## src/rtl/hack_bitwise_pkg.sv

```systemverilog
// Shared types for the bitwise pipe: op encoding and the per-bit reference op.
// Optional flags build: HACK_BITWISE_PIPE_FLAGS_EN.
package hack_bitwise_pkg;

    typedef logic [2:0] op_t;

    localparam op_t OP_NOT_A = 3'd0;
    localparam op_t OP_AND   = 3'd1;
    localparam op_t OP_OR    = 3'd2;
    localparam op_t OP_XOR   = 3'd3;
    localparam op_t OP_NAND  = 3'd4;
    localparam op_t OP_NOR   = 3'd5;
    localparam op_t OP_PASS  = 3'd6;
    localparam op_t OP_NOT_B = 3'd7;

    // Defined per bit so any operand width can reuse it without truncation.
    function automatic logic op_bit(op_t op, logic a, logic b);
        logic r;
        r = 1'b0;
        unique case (op)
            OP_NOT_A: r = ~a;
            OP_AND:   r = a & b;
            OP_OR:    r = a | b;
            OP_XOR:   r = a ^ b;
            OP_NAND:  r = ~(a & b);
            OP_NOR:   r = ~(a | b);
            OP_PASS:  r = a;
            OP_NOT_B: r = ~b;
        endcase
        return r;
    endfunction

endpackage

```

## src/rtl/hack_bitwise_fifo.sv

```systemverilog
// Generic WIDTH x DEPTH synchronous FIFO with occupancy output.
// Head reads as zero while empty so the output matches its reset value.
module hack_bitwise_fifo #(
    parameter int WIDTH = 16,
    parameter int DEPTH = 2
) (
    input  logic                     clk,
    input  logic                     rst_n,
    input  logic                     push,
    input  logic [WIDTH-1:0]         wdata,
    input  logic                     pop,
    output logic [WIDTH-1:0]         rdata,
    output logic                     full,
    output logic                     empty,
    output logic [$clog2(DEPTH):0]   level
);

    localparam int PW = $clog2(DEPTH);
    localparam int LW = PW + 1;

    logic [WIDTH-1:0] mem [DEPTH];
    logic [PW-1:0]    wr_ptr;
    logic [PW-1:0]    rd_ptr;
    logic             push_ok;
    logic             pop_ok;

    assign full    = (level == LW'(DEPTH));
    assign empty   = (level == '0);
    assign push_ok = push && !full;
    assign pop_ok  = pop && !empty;
    assign rdata   = empty ? '0 : mem[rd_ptr];

    always_ff @(posedge clk) begin
        if (push_ok) begin
            mem[wr_ptr] <= wdata;
        end
    end

    // DEPTH is a power of two, so pointers wrap naturally.
    always_ff @(posedge clk or negedge rst_n) begin
        if (!rst_n) begin
            wr_ptr <= '0;
            rd_ptr <= '0;
            level  <= '0;
        end else begin
            if (push_ok) begin
                wr_ptr <= wr_ptr + PW'(1);
            end
            if (pop_ok) begin
                rd_ptr <= rd_ptr + PW'(1);
            end
            unique case ({push_ok, pop_ok})
                2'b10:   level <= level + LW'(1);
                2'b01:   level <= level - LW'(1);
                default: level <= level;
            endcase
        end
    end

endmodule

```

## src/rtl/hack_bitwise_pipe.sv

```systemverilog
// Selectable bitwise op on WIDTH-bit operands, buffered in a DEPTH-entry FIFO.
// HACK_BITWISE_PIPE_FLAGS_EN adds per-beat zero/negative flags (out_zr, out_ng).
module hack_bitwise_pipe
    import hack_bitwise_pkg::*;
#(
    parameter int WIDTH = 16,
    parameter int DEPTH = 2
) (
    input  logic                     clk,
    input  logic                     rst_n,
    input  logic                     in_valid,
    output logic                     in_ready,
    input  logic [2:0]               in_op,
    input  logic [WIDTH-1:0]         in_a,
    input  logic [WIDTH-1:0]         in_b,
    output logic                     out_valid,
    input  logic                     out_ready,
    output logic [WIDTH-1:0]         out_data,
`ifdef HACK_BITWISE_PIPE_FLAGS_EN
    output logic                     out_zr,
    output logic                     out_ng,
`endif
    output logic [$clog2(DEPTH):0]   level
);

`ifdef HACK_BITWISE_PIPE_FLAGS_EN
    localparam int FW = WIDTH + 2;
`else
    localparam int FW = WIDTH;
`endif

    logic [WIDTH-1:0] result;
    logic [FW-1:0]    wdata;
    logic [FW-1:0]    rdata;
    logic             full;
    logic             empty;

    always_comb begin
        result = '0;
        for (int i = 0; i < WIDTH; i++) begin
            result[i] = op_bit(op_t'(in_op), in_a[i], in_b[i]);
        end
    end

`ifdef HACK_BITWISE_PIPE_FLAGS_EN
    // Flags ride in the top two bits of each entry.
    assign wdata    = {result[WIDTH-1], ~|result, result};
    assign out_data = rdata[WIDTH-1:0];
    assign out_zr   = rdata[WIDTH];
    assign out_ng   = rdata[WIDTH+1];
`else
    assign wdata    = result;
    assign out_data = rdata;
`endif

    assign in_ready  = !full;
    assign out_valid = !empty;

    hack_bitwise_fifo #(
        .WIDTH (FW),
        .DEPTH (DEPTH)
    ) u_fifo (
        .clk   (clk),
        .rst_n (rst_n),
        .push  (in_valid),
        .wdata (wdata),
        .pop   (out_ready),
        .rdata (rdata),
        .full  (full),
        .empty (empty),
        .level (level)
    );

endmodule
```

## config.mk

```make
export PLATFORM = ihp-sg13g2
export DESIGN_NAME = hack_bitwise_pipe
export DESIGN_NICKNAME = d
export VERILOG_FILES = /design/src/rtl/hack_bitwise_pkg.sv /design/src/rtl/hack_bitwise_fifo.sv /design/src/rtl/hack_bitwise_pipe.sv
export SDC_FILE = /design/constraint.sdc
export NUM_CORES = 1
export LEC_CHECK = 0
export ABC_AREA = 1
export BUFFER_PORTS_ARGS = -buffer_cell sg13g2_buf_4
export CAP_MARGIN = 5
export CORE_MARGIN = 17
export CORE_UTILIZATION = 60
export DETAILED_ROUTE_END_ITERATION = 10
export HOLD_SLACK_MARGIN = 0.06
export PLACE_DENSITY = 0.85
export REMOVE_ABC_BUFFERS = 1
export SLEW_MARGIN = 20
export SYNTH_ARGS = -nofsm -noshare
export SYNTH_HDL_FRONTEND = slang
export SYNTH_SLANG_ARGS = --single-unit
```

## constraint.sdc

```tcl
create_clock -name clk -period 1.5 [get_ports clk]
set_clock_uncertainty 0.15 [all_clocks]
set_input_delay 0.15 -clock clk [delete_from_list [all_inputs] [get_ports clk]]
set_output_delay 0.15 -clock clk [all_outputs]
set_load 0.01 [all_outputs]
```

==> results of run 1 <==
==> cells in the final DEF (no fill, tap or decap), drive strengths merged <==
master and count:
tiehi 32, a21oi 32, xor2 1, dlygate4sd3 4, dfrbpq 36, nor3 3, nand4 5, nand3 36
nor2 62, buf 103, nand2b 16, xnor2 3, o21ai 28, nand2 207, inv 60
==> worst max-delay path, cell delays in order (launching register included) <==
cell and delay (ps):
dfrbpq_1 240, nor2_1 80, inv_2 90, buf_2 150, o21ai_1 80, a21oi_1 100
buf_4 120
==> how the worst min path moves through the flow <==
| stage | from | slack, ps | cells after the start | endpoint |
|---|---|---|---|---|
| 2_1_floorplan | rst_n | 100 | 0 | u_fifo.level[0] |
| 3_3_place_gp | u_fifo.mem[1][3] | 130 | 2 | u_fifo.mem[1][3] |
| 3_5_place_dp | u_fifo.mem[1][12] | 140 | 2 | u_fifo.mem[1][12] |
| 4_1_cts | in_a[15] | 100 | 5 | u_fifo.mem[0][15] |
| 5_1_grt | in_a[5] | 110 | 5 | u_fifo.mem[0][5] |
| 6_report | in_a[14] | 110 | 5 | u_fifo.mem[1][14] |
==> where the power goes <==
| group | total [mW] | switching, mW | internal [mW] |
|---|---|---|---|
| clock | 0.441 | 0.214 | 0.227 |
| sequential | 2.12 | 0.180 | 1.94 |
| combinational | 1.70 | 0.902 | 0.801 |
| total | 4.26 | 1.30 | 2.97 |
==> metal layers <==
layer | up-vias | part of all wire (%) | wire (um)
Metal5 | - | 0 | 0
Metal4 | 0 | 3.2 | 357
Metal3 | 82 | 45 | 5145
Metal2 | 1407 | 51 | 5806
Metal1 | 1806 | - | -
==> through the flow <==
step                setup slack [ps]  cell area [um^2]  power [mW]  util [%]
finish                         120.5              6824       4.263     75.22
global route                   11.01              6824       4.547     75.22
CTS                            35.60              6822       4.292     75.20
detailed placement             63.25              6604       3.833     72.80
global placement               83.93              6604       3.778     72.80
floorplan                      360.6              5494       2.962         -
==> cells by family after synthesis <==
| group | Yosys count | synth area share [%] |
|---|---|---|
| AOI/OAI and AO/OA | 60 | 9.731 |
| xor gates and xnor gates | 4 | 1.038 |
| buffers and inverters | 79 | 11.61 |
| DFF | 36 | 31.53 |
| other | 1 | 0.1297 |
| and+or+nand+nor | 329 | 45.96 |
==> synthesized netlist by cell type, drive strengths merged <==
master / instances
nand4: 5
xor2: 1
nand2: 207
nor2: 62
buf: 23
a21oi: 32
tiehi: 1
nand3: 36
xnor2: 3
inv: 56
nor3: 3
o21ai: 28
dfrbpq: 36
nand2b: 16
==> timing repair <==
item | 4_1_cts | 5_1_grt
resized for setup | 0 | 1
setup endpoints to repair | 0 | 10
hold endpoints to repair | 7 | 0
hold buffers | 4 | 0
==> sequential cells by signal (all words and copies together) (netlist names) <==
register	flops
u_fifo.mem	32
u_fifo.rd_ptr	1
u_fifo.level	2
u_fifo.wr_ptr	1
==> final cells by class <==
class                   instances  area, um^2  area share [%]
tie cells                      32       232.2           3.403
multi-input cells             393        3173           46.50
repair buffers                 98        1176           17.23
flip-flops and latches         36        1764           25.84
clock inverters                 4       21.77          0.3191
clock buffers                   9       130.6           1.914
inverters                      56       326.6           4.786
==> impl_metrics.json, run 1 <==
{
  "r2r-end": "u_fifo.mem[0][6]",
  "grt_start_max_net_pins": 9,
  "synth_top_area_share_pct": 31.53,
  "drtAntennaViolNets": 0,
  "drtIter0Drc": 188,
  "tap_cells": 0,
  "dieArea_um2": 17040,
  "drt-total-wl_mm": 11.31,
  "via_per_inst": 5.247,
  "clockRootBuffer": "buf_4",
  "vias": 3295,
  "num_rows": 25,
  "grt_pass1_wl_mm": 18.44,
  "tns_ps": 0,
  "dr.pass1.iters": 4,
  "initial_core_util_pct": 61.66,
  "clock_sinks": 36,
  "p_per_area_nw_per_um2": 624.7,
  "die-width_um": 130.6,
  "nets": 665,
  "fillers": 439,
  "ys_warn_count": 1,
  "grt_usage_pct": 9.199,
  "stdcell_count": 628,
  "rsz0062_at_grt": "false",
  "cp_max_fo": 7,
  "cts_max_level": 3,
  "hold_class": "in -> reg",
  "end_kind": "output port",
  "ys_types": 22,
  "die_h_um": 130.6,
  "fin_crit_sh_pct": 91.97,
  "p_leak_nw": 183.2,
  "ios": 59,
  "gp_congestion": 0.5106,
  "first_global_vias": 3245,
  "synth.cell_area_um2": 5594,
  "postSynthCellCount": 509,
  "place_inst": 611,
  "diodes": 0,
  "max_slew.worst_pin.slew_ps": 626.4,
  "cts_inserted_buffers": 9,
  "maxSlewHeadroom_pct": 75.02,
  "irDropWorstVdd_v": 0.008978,
  "yosys.area.top_type": "dfrbpq_1",
  "hpwl_mm": 9.106,
  "outcome": "completed",
  "crit_arrival_ps": 1080,
  "wl_per_cell_um": 18.01,
  "drive_gt1_share_pct": 14.81,
  "drv_cap": 0,
  "cts_tree": "built",
  "synth_sequential_area_ratio_pct": 31.53,
  "startpoint": "u_fifo.level[1]",
  "drc_errors": 0,
  "setup_viol": 0,
  "synth.avg_cell_area_um2": 10.99,
  "clkTransAtPathRegs_ps": 40,
  "grt_use_metal4_pct": 0,
  "overflow": 0,
  "hold_ws_ps": 110.5,
  "fmaxAchievable_mhz": 724.9,
  "cp-endpoint": "out_data[6]",
  "io_buffers": 58,
  "busiest_layer": "Metal2",
  "globalRoutemetal2Util_pct": 23.12,
  "clock_latency_ps": 220,
  "drv_fanout": 0,
  "drv_slew": 0,
  "worstRegToRegCells": 7,
  "r2r-start": "u_fifo.level[0]",
  "critPathKind": "reg -> out",
  "core_area_um2": 9072,
  "required_ps": 1200,
  "hold_viol_final": 0,
  "crit_path_start_kind": "flip-flop",
  "ys_top_cells_by_area": "dfrbpq_1 32%, nand2_1 26%, nor2_1 6.6%, nand3_1 5.8%, a21oi_1 5.2%",
  "grt_use_metal3_pct": 14.76,
  "clockBufferDepth": 2,
  "area_delta_synth_final_pct": 21.99,
  "ys_seq_elements": 36,
  "postCtsSetupRepairBufs": 0,
  "r2r_slack_ps": 250,
  "min_period_ps": 1379,
  "antenna_found_initial": 0
}
No activity file was read; power rests on OpenSTA's default activity.
==> run 2, diff against run 1 <==
--- a/config.mk
+++ b/config.mk
@@ -5,7 +5,6 @@
 export SDC_FILE = /design/constraint.sdc
 export NUM_CORES = 1
 export LEC_CHECK = 0
-export ABC_AREA = 1
 export BUFFER_PORTS_ARGS = -buffer_cell sg13g2_buf_4
 export CAP_MARGIN = 5
 export CORE_MARGIN = 17
@@ -14,7 +13,6 @@
 export HOLD_SLACK_MARGIN = 0.06
 export PLACE_DENSITY = 0.85
 export REMOVE_ABC_BUFFERS = 1
-export SLEW_MARGIN = 20
 export SYNTH_ARGS = -nofsm -noshare
 export SYNTH_HDL_FRONTEND = slang
 export SYNTH_SLANG_ARGS = --single-unit
==> run 2 against run 1 <==
  * Count of clock-buffer cells in the layout is the same
  * Critical path depth is the same
  * Synthesized cell count decreased by 21%
  * Largest cell class unchanged
  * First-iteration DRC count decreased by 5.9%
  * Largest power group unchanged
  * Critical endpoint is now u_fifo.level[1]
  * Highest routed layer unchanged
  * Worst hold slack worse by 16 ps
==> impl_metrics.json, run 2 <==
{
  "outcome": "completed",
  "hold_viol_final": 0,
  "largest_reg_flops": 32,
  "fin_crit_sh_pct": 89.81,
  "wl_per_cell_um": 21.31,
  "drc_errors": 0,
  "required_ps": 1460,
  "layout_commonest_cell": "buf_4",
  "ys_top_cells_by_area": "dfrbpq_1 34%, nand2b_1 11%, a22oi_1 9.8%, o21ai_1 5.9%, inv_1 5.3%",
  "ys_types": 23,
  "switching_share_pct": 29.23,
  "area_delta_synth_final_pct": 24.59,
  "stdcell_count": 526,
  "min_from": "in_b[5]",
  "nets": 563,
  "grt_start_max_net_pins": 9,
  "synth.most_common_cell": "nand2b_1",
  "synth_top_area_share_pct": 33.73,
  "total_power_mw": 4.076,
  "cp_slowest_stage_delay_ps": 380,
  "maxSlewHeadroom_pct": 89.21,
  "grt_usage_pct": 10.02,
  "overflow": 0,
  "cts_inserted_buffers": 9,
  "die-width_um": 127.4,
  "place_inst": 508,
  "crit_path_start_kind": "input pin",
  "die_h_um": 127.4,
  "combPwrFrac_pct": 38.8,
  "irDropWorstVdd_v": 0.008198,
  "clock_sinks": 36,
  "first_global_vias": 3037,
  "clkTransAtPathRegs_ps": 40,
  "pwr-share-seq_pct": 49.9,
  "cp_max_fo": 7,
  "power.clock.fraction_pct": 11.3,
  "initial_core_util_pct": 62.24,
  "gp_congestion": 0.5295,
  "power.switching_mw": 1.191,
  "clockRootBuffer": "buf_4",
  "postSynthCellCount": 404,
  "r2r-start": "u_fifo.level[0]",
  "synth.cell_area_um2": 5231,
  "min_period_ps": 1347,
  "via_per_inst": 5.802,
  "drt-total-wl_mm": 11.21,
  "ios": 59,
  "p_per_area_nw_per_um2": 625.4,
  "p_int_mw": 2.884,
  "hpwl_mm": 8.939,
  "drtIter0Drc": 177,
  "drv_fanout": 0,
  "wl_metal3_mm": 4.828,
  "postCtsSetupRepairBufs": 0,
  "dr.pass1.iters": 5,
  "final_cell_mix": "67 x buf_4, 66 x nand2b_1, 55 x inv_1, 47 x a22oi_1",
  "synth.avg_cell_area_um2": 12.95,
  "crit_arrival_ps": 1300,
  "startpoint": "in_valid",
  "drv_cap": 0,
  "end_kind": "flip-flop",
  "diodes": 0,
  "fmaxAchievable_mhz": 742.3,
  "vias": 3052,
  "cp_slowest_cell": "dlygate4sd3_1",
  "metal2_length_mm": 5.798,
  "setup_viol": 0,
  "wl_metal4_um": 584,
  "cts_tree": "built",
  "critPathMostFrequentCell": "dlygate4sd3_1",
  "critPathKind": "in -> reg",
  "drv_slew": 0,
  "clock_latency_ps": 220,
  "clockBufferDepth": 2,
  "tap_cells": 0,
  "ys_warn_count": 1,
  "crit_chain": "dlygate4sd3_1 -> buf_4 -> nor2b_1 -> a21oi_1 -> o21ai_1 -> dlygate4sd3_1",
  "largest_register": "u_fifo.mem",
  "synth_common_cells": "66 x nand2b_1, 51 x inv_1, 47 x a22oi_1",
  "synth_sequential_area_ratio_pct": 33.73,
  "hold_class": "in -> reg",
  "reg_top3": "u_fifo.mem: 32 flops, u_fifo.level: 2 flops",
  "rsz0062_at_grt": "false",
  "num_rows": 24,
  "dieArea_um2": 16220,
  "max_slew.worst_pin.slew_ps": 270.6,
  "cts_max_level": 3,
  "ys.flop_type": "dfrbpq_1",
  "antenna_found_initial": 0,
  "p_leak_nw": 161.7,
  "io_buffers": 58,
  "drtAntennaViolNets": 0,
  "drive_gt1_share_pct": 13.69,
  "yosys.area.top_type": "dfrbpq_1",
  "post-route-util_pct": 77.55,
  "core_area_um2": 8404,
  "grt_pass1_wl_mm": 18.47,
  "ys_seq_elements": 36
}
==> run 2: kinds of logic (layout without fill, tap and decap cells) <==
kind of cell,Yosys count,count (layout),share of synthesized area [%]
AND/OR/NAND/NOR,173,173,29.70
AO/OA/AOI/OAI,102,102,19.29
buffers and inverters,75,166,11.38
flip-flops,36,36,33.73
multiplexers,15,15,5.205
XOR/XNOR,2,2,0.5552
other,1,32,0.1388
==> run 2: power groups by stage <==
stage | registers (mW) | logic, mW | clock network [mW]
2_1_floorplan | 2.02 | 0.820 | 0
3_3_place_gp | 2.02 | 1.50 | 0
3_5_place_dp | 2.04 | 1.56 | 0
4_1_cts | 2.03 | 1.58 | 0.471
5_1_grt | 2.06 | 1.75 | 0.512
6_report | 2.03 | 1.58 | 0.461
==> run 2: worst paths after layout <==
| check | end | slack (ps) | depth (start not counted) |
|---|---|---|---|
| max | u_fifo.level[1] | 150 | 6 |
| min | u_fifo.mem[1][5] | 90 | 5 |
| max reg2reg | u_fifo.mem[0][15] | 180 | 5 |
| min reg2reg | u_fifo.mem[1][12] | 150 | 2 |
| max in group asynchronous | u_fifo.wr_ptr | 840 | 2 |
| min in group asynchronous | u_fifo.level[0] | 340 | 2 |
==> run 2: stage by stage <==
step	hold slack [ps]	worst slack (ps)	TNS (ps)	instance area [um^2]
floorplan	81.37	-62.27	-1690	5138
global placement	136.0	257.4	0	6281
detailed placement	136.9	181.6	0	6281
CTS	76.88	112.1	0	6516
global route	77.16	32.28	0	6517
finish	94.07	152.9	0	6517
==> run 2: critical path, delay by kind of cell <==
| family | cells | cell delay, ps |
|---|---|---|
| buf+inv | 3 | 840 |
| simple gates | 1 | 130 |
| compound gates | 2 | 180 |
==> run 2: area by class of cell <==
| type | count | area, um^2 |
|---|---|---|
| multi-input cells | 292 | 2865 |
| clock buffers | 9 | 130.6 |
| flip-flops and latches | 36 | 1764 |
| clock inverters | 4 | 21.77 |
| tie cells | 32 | 232.2 |
| inverters | 51 | 277.6 |
| repair buffers | 102 | 1227 |
| fillers | 395 | 1887 |
==> run 2: what timing repair did <==
| action | in CTS | in global routing |
|---|---|---|
| setup endpoints to repair | 0 | 1 |
| hold endpoints to repair | 9 | 0 |
| gates resized for setup | 0 | 1 |
| hold buffers | 5 | 0 |
==> run 2: metal layers <==
| layer | share of wire (%) | global-route usage [%] |
|---|---|---|
| Metal3 | 43 | 15.14 |
| Metal4 | 5.2 | 0.1472 |
| Metal5 | 0 | 0 |
| Metal2 | 52 | 26.12 |
==> run 3, diff against run 2 <==
--- a/config.mk
+++ b/config.mk
@@ -12,7 +12,6 @@
 export DETAILED_ROUTE_END_ITERATION = 10
 export HOLD_SLACK_MARGIN = 0.06
 export PLACE_DENSITY = 0.85
-export REMOVE_ABC_BUFFERS = 1
 export SYNTH_ARGS = -nofsm -noshare
 export SYNTH_HDL_FRONTEND = slang
 export SYNTH_SLANG_ARGS = --single-unit
==> run 3 against run 2 <==
  * Combinational power is 3% lower
  * Count of clock-buffer cells in the layout unchanged
  * Setup slack got worse by 28 ps
  * Critical path depth shrank 2
  * Sequential power about the same
  * Via count down 4.5%
  * Utilization fell by 0.97 points
  * Sequential share of layout area increased by 0.34 points
  * Clock power is 4.8% lower
  * Non-clock buffer count shrank 10
  * Cell count down 1.9%
  * Critical path type is now reg -> out
==> impl_metrics.json, run 3 (synthesis results as in run 2) <==
{
  "drtIter0Drc": 134,
  "irDropWorstVdd_v": 0.004763,
  "dr.pass1.iters": 4,
  "via_per_inst": 5.651,
  "drv_fanout": 0,
  "hpwl_mm": 8.328,
  "nets": 553,
  "final_cell_mix": "69 x buf_4, 66 x nand2b_1, 55 x inv_1, 47 x a22oi_1, 36 x dfrbpq_1",
  "overflow": 0,
  "fin_crit_sh_pct": 91.66,
  "p_leak_nw": 168.5,
  "p_per_area_nw_per_um2": 621.3,
  "clock_latency_ps": 220,
  "crit_arrival_ps": 1070,
  "rsz0062_at_grt": "false",
  "seq_area_um2": 1764,
  "diodes": 0,
  "clockBufferDepth": 2,
  "clock_sinks": 36,
  "vias": 2916,
  "fmaxAchievable_mhz": 727.3,
  "max_slew.worst_pin.slew_ps": 281.7,
  "initial_core_util_pct": 62.24,
  "grt_pass1_wl_mm": 16.52,
  "drv_slew": 0,
  "min_period_ps": 1375,
  "crit_path_start_kind": "flip-flop",
  "end_kind": "output port",
  "clkTransAtPathRegs_ps": 40,
  "drc_errors": 0,
  "dieArea_um2": 16220,
  "io_buffers": 58,
  "antenna_found_initial": 0,
  "largest_reg_flops": 32,
  "reg_top3": "u_fifo.mem: 32 flops, u_fifo.level: 2 flops",
  "required_ps": 1200,
  "drtAntennaViolNets": 0,
  "first_global_vias": 2921,
  "drv_cap": 0,
  "maxSlewHeadroom_pct": 88.76,
  "design_area_um2": 6436,
  "pre_cts_ws_ps": 222.0,
  "multiInputGateArea_um2": 2865,
  "ios": 59,
  "gp_congestion": 0.4909,
  "cts_max_level": 3,
  "grt_usage_pct": 8.852,
  "die_h_um": 127.4,
  "hold_class": "in -> reg",
  "clockRootBuffer": "buf_4",
  "drt-total-wl_mm": 10.26,
  "tns_ps": 0,
  "die-width_um": 127.4,
  "min_path_cells": 5,
  "largest_register": "u_fifo.mem",
  "tap_cells": 0,
  "cts_resized": 0,
  "fillers": 388,
  "cts_inserted_buffers": 9,
  "cp_max_fo": 7,
  "hold_ws_ps": 75.31,
  "hold_viol_final": 0,
  "layout_commonest_cell": "buf_4",
  "cp_slowest_stage_delay_ps": 260,
  "core_area_um2": 8404,
  "setup_viol": 0,
  "cts_tree": "built",
  "finalWorstSetupSlack_ps": 125.0,
  "drive_gt1_share_pct": 14.34,
  "grt_start_max_net_pins": 9,
  "wl_per_cell_um": 19.89,
  "dpl_cell_area_um2": 6218,
  "area_delta_synth_final_pct": 23.03,
  "worstRegToRegCells": 5,
  "outcome": "completed",
  "num_rows": 24,
  "cp_slowest_cell": "nor2_1",
  "critPathKind": "reg -> out",
  "crit_chain": "nor2_1 -> buf_1 -> a21oi_1 -> buf_4"
}
run 3: changes by cell type in the layout (fill, tap and decap cells not counted), sizes merged:
cell         before  now
buf             106   97
dlygate4sd3       5    4
run 3: power by group:
| part | total [mW] | switching [mW] | internal (mW) |
|---|---|---|---|
| Sequential | 2.02 | 0.159 | 1.86 |
| Clock | 0.439 | 0.212 | 0.227 |
| Combinational | 1.54 | 0.749 | 0.793 |
| Total | 4.00 | 1.12 | 2.88 |
run 3: area by class of cell:
| class | instances | area share [%] |
|---|---|---|
| Clock inverter | 4 | 0.3383 |
| Clock buffer | 9 | 2.030 |
| Inverter | 51 | 4.313 |
| Tie cell | 32 | 3.609 |
| Multi-Input combinational cell | 292 | 44.52 |
| Timing Repair Buffer | 92 | 17.79 |
| Sequential cell | 36 | 27.40 |
run 3: metal layers:
layer	wire length (um)	track usage [%]	vias to the layer above
Metal5	0	0	-
Metal4	244	0.02945	0
Metal3	4808	14.61	56
Metal2	5210	21.55	1301
Metal1	-	-	1559
run 3: per-stage QoR:
stage	power (mW)	std cells	utilization, %
after global routing	4.256	516	76.58
after detailed placement	3.556	499	73.99
final	3.999	516	76.58
after CTS	4.021	516	76.58
after global placement	3.502	499	73.99
after floorplan	2.933	435	-
run 3: final timing paths:
check | start | endpoint | slack (ps)
worst min register to register | u_fifo.mem[0][4] | u_fifo.mem[0][4] | 150
worst min-delay path | in_b[15] | u_fifo.mem[1][15] | 80
worst max register to register | u_fifo.level[0] | u_fifo.mem[0][11] | 170
max in group asynchronous | rst_n | u_fifo.level[1] | 840
min in group asynchronous | rst_n | u_fifo.rd_ptr | 340
worst max-delay path | u_fifo.level[0] | out_data[13] | 130
run 3: what timing repair did:
action / CTS / global route
setup buffers: 0 / 0
hold buffers: 4 / 0
hold endpoints to repair: 8 / 0
run 3: critical path: cells and delay by family, from the launching register on:
kind / cells / cell delay [ps]
DFF: 1 / 230
and+or+nand+nor: 1 / 260
buffers and inverters: 2 / 290
AOI/OAI and AO/OA: 1 / 70
